File: config.mk
export PLATFORM = ihp-sg13g2
export DESIGN_NAME = wb_port_arbiter
export DESIGN_NICKNAME = d
export VERILOG_FILES = /design/src/rtl/wb_port_arbiter.sv
export SDC_FILE = /design/constraint.sdc
export NUM_CORES = 1
export LEC_CHECK = 0
export BUFFER_PORTS_ARGS = -buffer_cell sg13g2_buf_2
export CAP_MARGIN = 5
export CORE_UTILIZATION = 56
export DETAILED_ROUTE_END_ITERATION = 10
export HOLD_SLACK_MARGIN = 0.08
export MAX_ROUTING_LAYER = Metal4
export PLACE_DENSITY = 0.86
export RECOVER_POWER = 100
export SYNTH_ARGS = -nofsm -noshare
export SYNTH_HDL_FRONTEND = slang
export SYNTH_SLANG_ARGS = --single-unit
File: constraint.sdc
create_clock -name clock_i -period 1.5 [get_ports clock_i]
set_input_delay 0.3 -clock clock_i [delete_from_list [all_inputs] [get_ports clock_i]]
set_output_delay 0.3 -clock clock_i [all_outputs]
set_load 0.03 [all_outputs]
File: src/rtl/wb_port_arbiter.sv
// wb_port_arbiter: shares the single register-file write port between the
// pipeline writeback stage (A, priority) and a multicycle unit (B, FIFO-buffered).
// A starvation counter forces one B grant by stalling the pipeline for a cycle.
//
// Ports:
//   clock_i, rst_i                    clock (rising edge), async active-high reset
//   wb_valid_i/wb_rd_i/wb_data_i      pipeline writeback request
//   mc_valid_i/mc_rd_i/mc_data_i      multicycle result, accepted when mc_ready_o
//   mc_ready_o                        FIFO not full (low while in reset)
//   rf_we_o/rf_rd_o/rf_data_o         registered register-file write port
//   stall_o                           one-cycle pipeline hold on B starvation
//   busy_mask_o                       registers with a B result still pending
module wb_port_arbiter #(
    parameter int unsigned DATA_W       = 16,
    parameter int unsigned ADDR_W       = 4,
    parameter int unsigned DEPTH        = 2,
    parameter int unsigned STARVE_LIMIT = 4
) (
    input  logic                     clock_i,
    input  logic                     rst_i,
    input  logic                     wb_valid_i,
    input  logic [ADDR_W-1:0]        wb_rd_i,
    input  logic [DATA_W-1:0]        wb_data_i,
    input  logic                     mc_valid_i,
    output logic                     mc_ready_o,
    input  logic [ADDR_W-1:0]        mc_rd_i,
    input  logic [DATA_W-1:0]        mc_data_i,
    output logic                     rf_we_o,
    output logic [ADDR_W-1:0]        rf_rd_o,
    output logic [DATA_W-1:0]        rf_data_o,
    output logic                     stall_o,
    output logic [(2**ADDR_W)-1:0]   busy_mask_o
);

    localparam int unsigned PTR_W = $clog2(DEPTH);
    localparam int unsigned OCC_W = PTR_W + 1;
    localparam int unsigned CNT_W = $clog2(STARVE_LIMIT + 1);

    logic [ADDR_W-1:0] fifo_rd_q   [DEPTH];
    logic [DATA_W-1:0] fifo_data_q [DEPTH];
    logic [OCC_W-1:0]  wr_ptr_q, rd_ptr_q;
    logic [OCC_W-1:0]  count;
    logic [CNT_W-1:0]  cnt_q, cnt_d;
    logic              stall_q;
    logic              rf_we_q, rf_from_b_q;
    logic [ADDR_W-1:0] rf_rd_q;
    logic [DATA_W-1:0] rf_data_q;
    logic              empty, full, accept, grant_a, grant_b;
    logic [PTR_W-1:0]  head_idx;
    logic [PTR_W-1:0]  idx;

    // Occupancy from the extra pointer bit distinguishes full from empty
    assign count      = wr_ptr_q - rd_ptr_q;
    assign empty      = (count == '0);
    assign full       = (count == OCC_W'(DEPTH));
    assign mc_ready_o = !full && !rst_i;
    assign accept     = mc_valid_i && mc_ready_o;
    assign head_idx   = rd_ptr_q[PTR_W-1:0];

    // While stalled the pipeline re-presents its request, so B wins outright
    assign grant_b = !empty && (stall_q || !wb_valid_i);
    assign grant_a = wb_valid_i && !(stall_q && !empty);

    // Starvation counter: cleared when nothing waits or the head is served
    always_comb begin
        cnt_d = cnt_q;
        if (empty || grant_b) begin
            cnt_d = '0;
        end else if (cnt_q != CNT_W'(STARVE_LIMIT)) begin
            cnt_d = cnt_q + CNT_W'(1);
        end
    end

    // Pending-register mask: live FIFO entries plus a B write in the output stage
    always_comb begin
        busy_mask_o = '0;
        idx         = '0;
        for (int i = 0; i < int'(DEPTH); i++) begin
            idx = head_idx + PTR_W'(i);
            if (OCC_W'(i) < count) begin
                busy_mask_o[fifo_rd_q[idx]] = 1'b1;
            end
        end
        if (rf_we_q && rf_from_b_q) begin
            busy_mask_o[rf_rd_q] = 1'b1;
        end
    end

    // FIFO payload storage; validity is tracked by the pointers alone
    always_ff @(posedge clock_i) begin
        if (accept) begin
            fifo_rd_q[wr_ptr_q[PTR_W-1:0]]   <= mc_rd_i;
            fifo_data_q[wr_ptr_q[PTR_W-1:0]] <= mc_data_i;
        end
    end

    // Pointers, starvation state and registered write port
    always_ff @(posedge clock_i or posedge rst_i) begin
        if (rst_i) begin
            wr_ptr_q    <= '0;
            rd_ptr_q    <= '0;
            cnt_q       <= '0;
            stall_q     <= 1'b0;
            rf_we_q     <= 1'b0;
            rf_from_b_q <= 1'b0;
            rf_rd_q     <= '0;
            rf_data_q   <= '0;
        end else begin
            if (accept) begin
                wr_ptr_q <= wr_ptr_q + OCC_W'(1);
            end
            if (grant_b) begin
                rd_ptr_q <= rd_ptr_q + OCC_W'(1);
            end
            cnt_q       <= cnt_d;
            stall_q     <= (cnt_d == CNT_W'(STARVE_LIMIT));
            rf_we_q     <= grant_a || grant_b;
            rf_from_b_q <= grant_b;
            if (grant_a) begin
                rf_rd_q   <= wb_rd_i;
                rf_data_q <= wb_data_i;
            end else if (grant_b) begin
                rf_rd_q   <= fifo_rd_q[head_idx];
                rf_data_q <= fifo_data_q[head_idx];
            end
        end
    end

    assign rf_we_o   = rf_we_q;
    assign rf_rd_o   = rf_rd_q;
    assign rf_data_o = rf_data_q;
    assign stall_o   = stall_q;

endmodule

Word-level counts from Yosys, hierarchy flattened
Memory sizes are Yosys's and may differ from the RTL's.
Cells that the tools add are included.
{"block": "op_classes", "n_lt_le_gt_ge": 8, "mux": 17, "n_reduce_logical": 19, "bitwise_logic": 2, "add_sub_neg": 5, "eq_ne": 3}
{"operator": "$mux 16", "n": 5}
{"operator": "$or 16x16->16", "n": 2}
{"operator": "$lt 4x5->1 const B", "n": 3}
{"operator": "$demux 1 s4", "n": 3}
{"operator": "$ge 4x1->1 const B", "n": 3}
{"operator": "$logic_and 1x1->1", "n": 9}
{"operator": "$mux 4", "n": 2}
{"operator": "$mux 3", "n": 2}
{"operator": "$logic_not 1->1", "n": 5}
{"operator": "$mux 1", "n": 5}
{"operator": "$add 2x1->2 const B", "n": 2}
{"operator": "$lt 1x2->1 const A", "n": 2}
{"operator": "$add 3x1->3 const B", "n": 1}
{"operator": "$eq 3x3->1 const B", "n": 1}
{"operator": "$logic_or 1x1->1", "n": 3}
{"operator": "$ne 3x3->1 const B", "n": 1}
{"operator": "$eq 2x2->1 const B", "n": 1}
{"operator": "$logic_not 2->1", "n": 1}
{"operator": "$reduce_bool 2->1", "n": 1}
{"operator": "$sub 2x2->2", "n": 1}
{"operator": "$add 1x1->1 const B", "n": 1}
{"block": "totals", "memories": 2, "ramBits": 40, "regBits": 30}
{"memory": "fifo_data_q", "words": 2, "width": 16, "rd": 1, "rd_ports_with_merged_regs": 0, "wr": 1, "line_no": "40", "rtl": "logic [DATA_W-1:0] fifo_data_q [DEPTH];"}
{"memory": "fifo_rd_q", "words": 2, "width": 4, "rd": 2, "rd_ports_with_merged_regs": 0, "wr": 1, "line_no": "39", "rtl": "logic [ADDR_W-1:0] fifo_rd_q [DEPTH];"}

Longest topological paths before layout
Gate-level depths: netlist of the first run.
An unclocked memory read counts as a cell.
{"block": "depth", "word_depth": 10, "ltp_mapped": 8, "ltp_nobuf": 5}

Worst setup path before layout of the first run
OpenSTA, ideal clock, no wires.
{"block": "synth_timing", "path_type": "register to output", "startpoint": "register rd_ptr_q[1]", "endpoint": "output port busy_mask_o[15]", "required_ns": 1.200, "slack_ns": 0.062, "arrival_ns": 1.138, "path_stages_with_launch": 6, "path_cell_list": "dfrbpq_1 -> xor2_1 -> nor2_1 -> o21ai_1 -> nand2_2 -> o21ai_1"}
{"block": "synth_between", "elab_chain_len": 7}
{"element": "from (decl)", "line_no": "41", "rtl": "logic [OCC_W-1:0] wr_ptr_q, rd_ptr_q;"}
{"element": "from (signal assigned)", "line_no": "113", "rtl": "rd_ptr_q <= rd_ptr_q + OCC_W'(1);"}
{"element": "$sub 2x2->2 (*)", "line_no": "53", "rtl": "assign count = wr_ptr_q - rd_ptr_q;"}
{"element": "$lt 1x2->1", "line_no": "80", "rtl": "if (OCC_W'(i) < count) begin"}
{"element": "$mux 16", "line_no": "80"}
{"element": "$or 16x16->16 (no source line)"}
{"element": "$mux 16 (*)", "line_no": "80"}
{"element": "$or 16x16->16 (no source line)"}
{"element": "$mux 16 (*)", "line_no": "84", "rtl": "if (rf_we_q && rf_from_b_q) begin"}
{"element": "to (decl)", "line_no": "32", "rtl": "output logic [(2**ADDR_W)-1:0] busy_mask_o"}
Mark *: on every way between the ends. The rest lies on a longest branch, timed or not.

Worst setup path after layout of the first run
{"block": "layout_timing", "startpoint": "register rd_ptr_q[1]", "endpoint": "output port busy_mask_o[14]"}
Same word-level chain as after synthesis.

==> summary.txt, run 1 <==
Floorplan
  – Die area: 21700 um^2
  – Rows: 29
  – Initial Util: 57.5%
  – Placeable core region: 12300 um^2
  – IO Pins: 83
  – Die Ht: 147 um
  – Horiz. Die Dim: 147 um
  – Inserted tap cell count: 0

Power
  – Leak: 292 nW
  – Reg power frac: 41.1%
  – Psw: 3.30 mW
  – Clk pwr share: 13.1%
  – Switching Share: 32.2%
  – Gate power share: 45.8%
  – Cell Int Power: 6.95 mW
  – Peak VDD IR: 14.4 mV
  – Pwr per Cell Area: 1190 nW/um^2

Timing
  – Worst setup margin: -207 ps
  – Worst hold slack: 131 ps
  – Max-fanout violation count: 1
  – Clock Skew: 4.79 ps
  – RSZ-0062 raised after global routing: yes
  – TNS Setup: -3040 ps
  – Hold Fails Final Rpt: 0
  – Slew HR: 89.0%
  – Fin crit share: 114%
  – Final setup viols: 18
  – Max Clk Rate: 586 MHz
  – Slew Limit Fails: 0
  – Worst-Margin Slew: 275 ps
  – Post-layout min period: 1710 ps

Global route
  – First-pass GRT wire length: 22400 um
  – Largest net degree at the start of global routing: 17
  – All-Layer GR Usage: 12.8%
  – Initial antenna violation count: 0
  – Grt ovf: 0
  – Number of global-route vias before repair: 3361

Detailed routing
  – Metal3 routed WL: 5650 um
  – Antenna-violating nets left: 0
  – Vias per cell: 6.05
  – Vias: 3299
  – WL/cell: 26.6 um
  – Initial drt markers: 225
  – Pre-Repair DR Iteration Count: 4
  – Residual DRC count: 0
  – WL Metal2: 8020 um
  – Post-Route WL: 14500 um
  – WL Metal4: 830 um

Clock network
  – H-tree depth: 4
  – Clock Tree Buf Depth: 2
  – Clock transition at path regs: 30 ps
  – CTS tree: built
  – Post-CTS Hold Fix Bufs: 0
  – Clk root buf: buf_4
  – Clock Sinks: 70
  – Cts bufs inserted: 17
  – Clock Latency Late Sink: 330 ps

Placement
  – Dpl ws: 0.752 ps
  – DP HPWL: 11200 um
  – GP Congestion: 0.628
  – Port Buffers: 82

Critical path
  – FF-to-FF path depth: 9
  – Crit path DAT: 1410 ps
  – Required time of the critical path: 1200 ps
  – Setup crit start kind: flop
  – Crit end category: primary output
  – Crit path max fanout: 5
  – Critical path type: reg2out

Logic synthesis
  – Largest area contributor in the netlist: dfrbpq_1
  – Count leader, synth: dfrbpq_1
  – Post-synth top cells: dfrbpq_1 (70), mux2_1 (59), a22oi_1 (37)
  – Area share of the largest cell type after synthesis: 48.6%
  – Cell variety after synth: 30
  – Seq/Total Area, Yosys: 48.6%
  – Post-Syn Area per Cell: 19.5 um^2
  – Top cells by area, synth: dfrbpq_1 (49%), mux2_1 (15%), a22oi_1 (5.7%), mux2_2 (4.8%), o21ai_1 (4.2%)
  – Syn. warnings: 1
  – Post-synthesis cell area: 7050 um^2
  – Synth Register Bits: 70
  – Top_reg_cell synth: dfrbpq_1
  – Syn Inst Count: 362

Final layout
  – Area Overhead vs Synth: 22.0%
  – Layout cell share with drive strength beyond 1: 22.8%
  – ANT cells: 0
  – Core Util, Final: 70.2%
  – Final net count: 581

Run status
  – Failing checks: fanout limit, setup timing
  – Status: finished, violations left

Min path
  – Type of the most critical hold path: in2reg
  – WHS Path Cells: 2

Run
  – Max-cap violations: 0
## sequential cells by signal, summed over array words and instances, names as in the netlist
| register | flops |
|---|---|
| cnt_q | 3 |
| fifo_data_q | 32 |
| fifo_rd_q | 8 |
| rd_ptr_q | 2 |
| rf_data_o | 16 |
| rf_from_b_q | 1 |
| rf_rd_o | 4 |
| rf_we_o | 1 |
| stall_o | 1 |
| wr_ptr_q | 2 |
## worst paths after layout
check | from | end | slack, ps
worst max-delay path | rd_ptr_q[1]$_DFFE_PP0P_ | busy_mask_o[14] | -210
worst min-delay path | wb_valid_i | rf_rd_o[0]$_DFFE_PP0P_ | 130
worst max register to register | rd_ptr_q[0]$_DFFE_PP0P_ | rf_data_o[15]$_DFFE_PP0P_ | 0
worst min register to register | cnt_q[0]$_DFF_PP0_ | cnt_q[0]$_DFF_PP0_ | 310
max in group asynchronous | rst_i | rf_data_o[1]$_DFFE_PP0P_ | 870
min in group asynchronous | rst_i | rd_ptr_q[0]$_DFFE_PP0P_ | 330
## repair_timing
item,in CTS,in global routing
pin swaps,16,11
resized for setup,13,8
cloned,0,0
setup buffers,17,4
endpoints found under the setup margin,18,38
## power groups by stage
stage	clock, mW	combinational [mW]	sequential [mW]
6_report	1.34	4.69	4.22
4_1_cts	1.37	4.65	4.22
3_3_place_gp	0	4.22	4.19
5_1_grt	1.45	5.05	4.30
2_1_floorplan	0	3.40	4.31
3_5_place_dp	0	4.40	4.24
## through the flow
stage | cell area, um^2 | power [mW] | std cells
2_1_floorplan | 7340 | 7.70 | 401
3_3_place_gp | 7990 | 8.41 | 498
3_5_place_dp | 7990 | 8.64 | 498
4_1_cts | 8610 | 10.2 | 542
5_1_grt | 8610 | 10.8 | 545
6_report | 8610 | 10.2 | 545
## critical path: stages (launching register included)
cell and delay (ps):
dfrbpq_2 200, xor2_1 100, buf_2 120, xnor2_1 110, buf_2 130, nor2b_2 140, a22oi_1 90, o21ai_1 60
buf_2 140
## metal layers
layer	global-route usage, %	share of wire [%]	vias to the layer above
Metal5	-	0	-
Metal4	0.149	5.7	0
Metal3	12.5	39	157
Metal2	25.7	55	1482
Metal1	-	-	1660
## layout by cell type, fill, tap and decap left out, drive strengths merged
master	instances
o21ai	33
or2	1
xnor2	6
nand3b	2
mux2	76
inv	22
dfrbpq	70
nor2	12
tiehi	40
nand2	31
buf	154
a21o	1
a22oi	37
nor2b	12
xor2	4
nand2b	10
nor3	3
a21oi	3
nand3	20
and2	8
## cell type report
class                   instances  area [um^2]
tie cells                      40          290
clock buffers                  17          392
inverters                      12         65.3
flip-flops and latches         70         3440
multi-input cells             259         3150
fillers                       555         3650
clock inverters                10         54.4
repair buffers                137         1220
## cell families after synthesis
group           share of synthesized area [%]
xor+xnor                                 2.06
mux                                      20.0
flops                                    48.6
simple gates                             11.9
compound gates                           10.6
other cells                             0.103
buf+inv                                  6.71
(Power assumes the default switching activity.)
==> run 2: changes to the inputs <==
--- a/config.mk
+++ b/config.mk
@@ -11,7 +11,7 @@
 export DETAILED_ROUTE_END_ITERATION = 10
 export HOLD_SLACK_MARGIN = 0.08
 export MAX_ROUTING_LAYER = Metal4
-export PLACE_DENSITY = 0.86
+export PLACE_DENSITY = 0.82
 export RECOVER_POWER = 100
 export SYNTH_ARGS = -nofsm -noshare
 export SYNTH_HDL_FRONTEND = slang
==> run 2 against run 1 <==
- the flow still finishes with violations (fanout limit, setup timing)
- clock skew up 0.86 ps
- final area down 1.0%
- first-iteration DRC count fell by 14%
- total power is 2.6% lower
- critical path depth is 1 lower
- sequential share of layout area up 0.42 points
- clock power about the same
- via count down 1.5%
- routed wire length shrank 4.1%
- combinational power down 5.1%
- utilization is 0.73 points lower
- global-route usage shrank 0.50 points
- highest routed layer unchanged
==> summary.txt, run 2 (synthesis results as in run 1) <==
Floorplan
  – Horiz. Die Dim: 147 um (unchanged)
  – Placeable core region: 12300 um^2 (unchanged)
  – IO Pins: 83 (unchanged)
  – Rows: 29 (unchanged)
  – Die area: 21700 um^2 (unchanged)
  – Inserted tap cell count: 0 (unchanged)
  – Die Ht: 147 um (unchanged)
  – Initial Util: 57.5% (unchanged)

Run
  – Max-cap violations: 0 (unchanged)

Critical path
  – Cell mode on critical path: o21ai_1
  – Setup crit start kind: flop
  – Critical path type: reg2out
  – Crit path max fanout: 4 (-1)
  – FF-to-FF Start: wr_ptr_q[1]$_DFFE_PP0P_
  – CP Cell Sequence: xor2_1 -> buf_2 -> o21ai_1 -> o21ai_1 -> nand2b_1 -> o21ai_1 -> buf_2
  – Required time of the critical path: 1200 ps (about the same)
  – Reg2reg end: rf_data_o[9]$_DFFE_PP0P_
  – Crit end category: primary output
  – Crit path DAT: 1400 ps (about the same)
  – Critical-path top delay cell: dfrbpq_2
  – Worst reg-to-reg setup slack: 0 ps (unchanged)
  – Largest stage delay, worst path: 190 ps (about the same)
  – FF-to-FF path depth: 8 (-1)

Timing
  – Fin crit share: 113% (-0.61 points)
  – Worst hold slack: 148 ps (+16.6 ps)
  – Final setup viols: 17 (-1)
  – RSZ-0062 raised after global routing: yes
  – Max-fanout violation count: 1 (unchanged)
  – Max Clk Rate: 589 MHz (+0.54%)
  – Hold Fails Final Rpt: 0 (unchanged)
  – Worst setup margin: -198 ps (+9.22 ps)
  – Slew HR: 88.7% (-0.30 points)
  – Slew Limit Fails: 0 (unchanged)
  – TNS Setup: -2580 ps (+453 ps)
  – Clock Skew: 5.65 ps (+0.859 ps)
  – Post-layout min period: 1700 ps (-9.22 ps)
  – Worst-Margin Slew: 283 ps (+7.63 ps)

Final layout
  – Design Area, Final: 8520 um^2 (-1.0%)
  – Most common cell after layout, fill and taps aside: buf_2
  – Final net count: 579 (-0.34%)
  – ANT cells: 0 (unchanged)
  – Max reg flops: 32 (unchanged)
  – # fillers: 601 (+8.3%)
  – Area Overhead vs Synth: 20.8%
  – Multi-input gate area: 3140 um^2 (-0.23%)
  – Most frequent cells in the layout: buf_2 (73), dfrbpq_1 (66), buf_1 (60)
  – Layout cell share with drive strength beyond 1: 21.9% (-0.84 points)
  – FF+latch area: 3440 um^2 (unchanged)

Power
  – Gate power share: 44.6% (-1.2 points)
  – Switching Share: 32.4% (+0.16 points)
  – Peak VDD IR: 13.9 mV (-3.9%)
  – Pwr per Cell Area: 1170 nW/um^2 (-1.6%)
  – Reg power frac: 42.0% (+0.9 points)
  – Final Power: 9.98 mW (-2.6%)
  – Psw: 3.23 mW (-2.1%)
  – Cell Int Power: 6.75 mW (-2.8%)
  – Leak: 290 nW (-0.80%)
  – Clk pwr share: 13.4% (+0.3 points)

Clock network
  – Clock Tree Buf Depth: 2 (unchanged)
  – Clock Sinks: 70 (unchanged)
  – CTS tree: built
  – Clock Latency Late Sink: 330 ps (about the same)
  – Clock transition at path regs: 30 ps (about the same)
  – H-tree depth: 4 (unchanged)
  – Post-CTS Hold Fix Bufs: 0 (unchanged)
  – Clk root buf: buf_4
  – Cts bufs inserted: 17 (unchanged)

Detailed routing
  – Post-Route WL: 13900 um (-4.1%)
  – Antenna-violating nets left: 0 (unchanged)
  – Vias: 3250 (-1.5%)
  – WL/cell: 25.6 um (-3.7%)
  – Pre-Repair DR Iteration Count: 4 (unchanged)
  – Residual DRC count: 0 (unchanged)
  – Vias per cell: 5.99 (-1.1%)
  – Initial drt markers: 194 (-14%)

Placement
  – DP Area: 7970 um^2 (-0.20%)
  – Port Buffers: 82 (unchanged)
  – GP Congestion: 0.635 (+1.1%)
  – DP HPWL: 10900 um (-2.9%)
  – Dpl ws: -28.5 ps (-29.2 ps)

Min path
  – Type of the most critical hold path: in2reg
  – Min-delay src: wb_valid_i
  – WHS Path Cells: 2 (unchanged)
  – WHS Endpoint: rf_rd_o[0]$_DFFE_PP0P_

Global route
  – All-Layer GR Usage: 12.3% (-0.50 points)
  – Number of global-route vias before repair: 3331 (-0.89%)
  – GR Util Metal2: 24.1% (-1.6 points)
  – Most Crowded Layer GR: Metal2
  – Metal3 Usage GRT: 12.6% (+0.065 points)
  – Initial antenna violation count: 0 (unchanged)
  – Grt ovf: 0 (unchanged)
  – Largest net degree at the start of global routing: 17 (unchanged)
  – Global-route track usage on Metal4: 0% (-0.15 points)
  – First-pass GRT wire length: 21700 um (-3.1%)

Run status
  – Failing checks: fanout limit, setup timing
  – Status: finished, violations left
==> run 2: changes by cell type in the layout (fill, tap and decap cells not counted) <==
cell    change
buf_4       -1
nor2_2      -1
nor2_1      +1
and2_2      -2
buf_8       -4
and2_1      +2
buf_2       +3
==> run 2: layout make-up <==
cell class / instances / area share (%)
clock buffers: 17 / 4.60
clock inverters: 10 / 0.639
inverters: 12 / 0.767
multi-input cells: 259 / 36.9
flip-flops and latches: 70 / 40.3
tie cells: 40 / 3.41
repair buffers: 135 / 13.3
==> run 2: per-layer routing <==
layer	wire [um]	part of all wire, %	vias up
Metal4	486	3.5	0
Metal5	0	0	-
Metal1	-	-	1662
Metal3	5670	41	86
Metal2	7760	56	1502
==> run 2: through the flow <==
| step | instances | util (%) |
|---|---|---|
| after global placement | 500 | 65.0 |
| after global routing | 543 | 69.5 |
| after floorplan | 401 | - |
| final | 543 | 69.5 |
| after CTS | 540 | 69.8 |
| after detailed placement | 500 | 65.0 |
==> run 2: power groups by stage <==
stage	sequential [mW]	clock (mW)	combinational (mW)
3_3_place_gp	4.18	0	4.17
5_1_grt	4.28	1.44	4.81
2_1_floorplan	4.31	0	3.40
3_5_place_dp	4.21	0	4.32
6_report	4.20	1.34	4.45
4_1_cts	4.20	1.35	4.51
==> run 2: worst max-delay path by stage <==
| stage | startpoint | to | slack [ps] | cells after the start |
|---|---|---|---|---|
| 3_5_place_dp | rd_ptr_q[1]$_DFFE_PP0P_ | busy_mask_o[5] | -30 | 6 |
| 3_3_place_gp | rd_ptr_q[1]$_DFFE_PP0P_ | fifo_data_q[0][10]$_DFFE_PP_ | 90 | 6 |
| 5_1_grt | wr_ptr_q[1]$_DFFE_PP0P_ | busy_mask_o[4] | -320 | 7 |
| 2_1_floorplan | rd_ptr_q[1]$_DFFE_PP0P_ | busy_mask_o[15] | 60 | 5 |
| 6_report | wr_ptr_q[1]$_DFFE_PP0P_ | busy_mask_o[4] | -200 | 7 |
| 4_1_cts | wr_ptr_q[1]$_DFFE_PP0P_ | busy_mask_o[4] | -210 | 7 |
==> run 2: repair_timing <==
item | 4_1_cts | 5_1_grt
endpoints found under the setup margin | 16 | 19
gates resized for setup | 10 | 4
setup buffers | 13 | 3
pin swaps | 16 | 8
==> run 2: worst max-delay path: cells and delay by family, from the launching register on <==
kind	cells	cell delay, ps
AOI/OAI and AO/OA	3	290
xor gates and xnor gates	1	170
buffers and inverters	2	280
DFF	1	190
and+or+nand+nor	1	160
==> run 3: changes to the inputs <==
==> constraint.sdc (replaced) <==
create_clock -name clock_i -period 1.5 [get_ports clock_i]
set_input_delay 0.225 -clock clock_i [delete_from_list [all_inputs] [get_ports clock_i]]
set_output_delay 0.225 -clock clock_i [all_outputs]
set_load 0.03 [all_outputs]
==> run 3 against run 2 <==
- sequential cell count did not move
- the run still ends with fanout limit, setup timing unresolved
- via count rose by 2.0%
- clock skew fell by 3.1 ps
- largest power group unchanged
- critical path type unchanged
- sequential power barely moved
- highest routed layer unchanged
==> summary.txt, run 3 (synthesis results as in run 1) <==
Run status
  – Status: finished, violations left
  – Failing checks: fanout limit, setup timing

Floorplan
  – Rows: 29 (unchanged)
  – Die area: 21700 um^2 (unchanged)
  – Placeable core region: 12300 um^2 (unchanged)
  – Inserted tap cell count: 0 (unchanged)
  – Initial Util: 57.5% (unchanged)
  – Die Ht: 147 um (unchanged)
  – Horiz. Die Dim: 147 um (unchanged)
  – IO Pins: 83 (unchanged)

Detailed routing
  – Antenna-violating nets left: 0 (unchanged)
  – Post-Route WL: 14100 um (+1.5%)
  – Initial drt markers: 182 (-6.2%)
  – Vias: 3315 (+2.0%)
  – Residual DRC count: 0 (unchanged)
  – Vias per cell: 5.88 (-1.8%)
  – WL/cell: 25.0 um (-2.3%)
  – Pre-Repair DR Iteration Count: 4 (unchanged)

Timing
  – Max-fanout violation count: 1 (unchanged)
  – Slew Limit Fails: 0 (unchanged)
  – Max Clk Rate: 599 MHz (+1.7%)
  – RSZ-0062 raised after global routing: yes
  – Worst setup margin: -169 ps (+28.9 ps)
  – Final setup viols: 16 (-1)
  – Hold Fails Final Rpt: 0 (unchanged)
  – Slew HR: 86.9% (-1.9 points)
  – Clock Skew: 2.51 ps (-3.14 ps)
  – Fin crit share: 111% (-1.9 points)
  – Worst hold slack: 102 ps (-45.6 ps)
  – Worst-Margin Slew: 329 ps (+46.8 ps)
  – Post-layout min period: 1670 ps (-28.9 ps)

Critical path
  – Critical path type: reg2out
  – Crit path max fanout: 8 (+4)
  – Required time of the critical path: 1270 ps (+70 ps)
  – CP Cell Sequence: buf_8 -> buf_2 -> nand2b_1 -> xnor2_1 -> buf_2 -> nor2b_2 -> a22oi_1 -> o21ai_1 -> buf_2
  – Critical-path top delay cell: dfrbpq_1
  – Crit end category: primary output
  – Cell mode on critical path: buf_2
  – Crit path DAT: 1440 ps (+40 ps)
  – Largest stage delay, worst path: 210 ps (+20 ps)
  – Setup crit start kind: flop

Clock network
  – Clock Tree Buf Depth: 2 (unchanged)
  – Clock transition at path regs: 30 ps (about the same)
  – Clock Sinks: 70 (unchanged)
  – Cts bufs inserted: 17 (unchanged)
  – H-tree depth: 4 (unchanged)
  – CTS tree: built
  – Clock Latency Late Sink: 330 ps (about the same)
  – Clk root buf: buf_4

Power
  – Psw: 3.25 mW (+0.52%)
  – Pwr per Cell Area: 1140 nW/um^2 (-2.7%)
  – Clk pwr share: 13.0% (-0.4 points)
  – Cell Int Power: 6.93 mW (+2.6%)
  – Gate power share: 45.8% (+1.2 points)
  – Reg power frac: 41.2% (-0.8 points)
  – Switching Share: 31.9% (-0.46 points)
  – Peak VDD IR: 23.8 mV (+72%)
  – Leak: 277 nW (-4.5%)

Final layout
  – Max reg flops: 32 (unchanged)
  – Core Util, Final: 72.8% (+3.3 points)
  – Most frequent cells in the layout: buf_2 (74), dfrbpq_1 (68), mux2_1 (58)
  – Area Overhead vs Synth: 26.6%
  – ANT cells: 0 (unchanged)
  – Final net count: 600 (+3.6%)
  – # fillers: 539 (-10%)
  – Most common cell after layout, fill and taps aside: buf_2
  – Layout cell share with drive strength beyond 1: 22.9% (+0.96 points)

Global route
  – Metal3 Usage GRT: 12.7% (+0.11 points)
  – Largest net degree at the start of global routing: 17 (unchanged)
  – Number of global-route vias before repair: 3328 (-0.090%)
  – First-pass GRT wire length: 21800 um (+0.29%)
  – Global-route track usage on Metal4: 0.0639% (+0.064 points)
  – GR Util Metal2: 23.9% (-0.19 points)
  – Initial antenna violation count: 0 (unchanged)
  – All-Layer GR Usage: 12.3% (about the same)
  – Grt ovf: 0 (unchanged)
  – Most Crowded Layer GR: Metal2

Placement
  – Port Buffers: 82 (unchanged)
  – GP Congestion: 0.640 (+0.84%)
  – Dpl ws: 18.4 ps (+46.9 ps)
  – DP HPWL: 10900 um (about the same)

Run
  – Max-cap violations: 0 (unchanged)

Min path
  – Type of the most critical hold path: in2reg
-- run 3: layout make-up --
type	instances	area (um^2)	share of cell area [%]
flip-flops and latches	70	3430	38.4
tie cells	40	290	3.25
multi-input cells	259	3160	35.4
clock inverters	10	54.4	0.610
inverters	12	65.3	0.732
repair buffers	156	1530	17.2
clock buffers	17	392	4.39
-- run 3: repair_timing --
| action | CTS | global route |
|---|---|---|
| setup buffers | 9 | 11 |
| pin swaps | 12 | 8 |
| hold buffers | 5 | 12 |
| endpoints found under the hold margin | 5 | 19 |
| setup endpoints to repair | 16 | 48 |
| resized for setup | 9 | 3 |
-- run 3: power groups by stage --
stage | clock network, mW | logic (mW) | registers, mW
floorplan | 0 | 3.40 | 4.31
global placement | 0 | 4.32 | 4.18
detailed placement | 0 | 4.45 | 4.22
CTS | 1.35 | 4.61 | 4.20
global route | 1.44 | 5.01 | 4.27
finish | 1.33 | 4.66 | 4.19
-- run 3: per-stage QoR --
step / std cells / area [um^2] / power, mW / TNS (ps)
finish: 564 / 8930 / 10.2 / -2340
global route: 564 / 8930 / 10.7 / -4380
CTS: 541 / 8670 / 10.2 / -2190
detailed placement: 500 / 8050 / 8.66 / 0
global placement: 500 / 8050 / 8.49 / 0
floorplan: 401 / 7340 / 7.70 / 0
-- run 3: final timing paths --
| kind | depth (start not counted) | slack, ps | from | endpoint |
|---|---|---|---|---|
| min | 2 | 100 | mc_data_i[0] | fifo_data_q[0][0]$_DFFE_PP_ |
| max reg2reg | 6 | 130 | rd_ptr_q[0]$_DFFE_PP0P_ | rf_data_o[5]$_DFFE_PP0P_ |
| max in group asynchronous | 3 | 910 | rst_i | rf_data_o[11]$_DFFE_PP0P_ |
| min reg2reg | 1 | 310 | cnt_q[0]$_DFF_PP0_ | cnt_q[0]$_DFF_PP0_ |
| max | 9 | -170 | rd_ptr_q[0]$_DFFE_PP0P_ | busy_mask_o[14] |
| min in group asynchronous | 2 | 270 | rst_i | rd_ptr_q[1]$_DFFE_PP0P_ |
-- run 3: worst max-delay path: cells and delay by family, from the launching register on --
family | cells | cell delay [ps]
DFF | 1 | 210
buffers and inverters | 4 | 460
xor gates and xnor gates | 1 | 80
and+or+nand+nor | 2 | 210
AOI/OAI and AO/OA | 2 | 160
-- run 3: per-layer routing --
| layer | vias up | wire (um) |
|---|---|---|
| Metal5 | - | 0 |
| Metal4 | 0 | 451 |
| Metal3 | 95 | 5760 |
| Metal2 | 1514 | 7900 |
| Metal1 | 1706 | - |
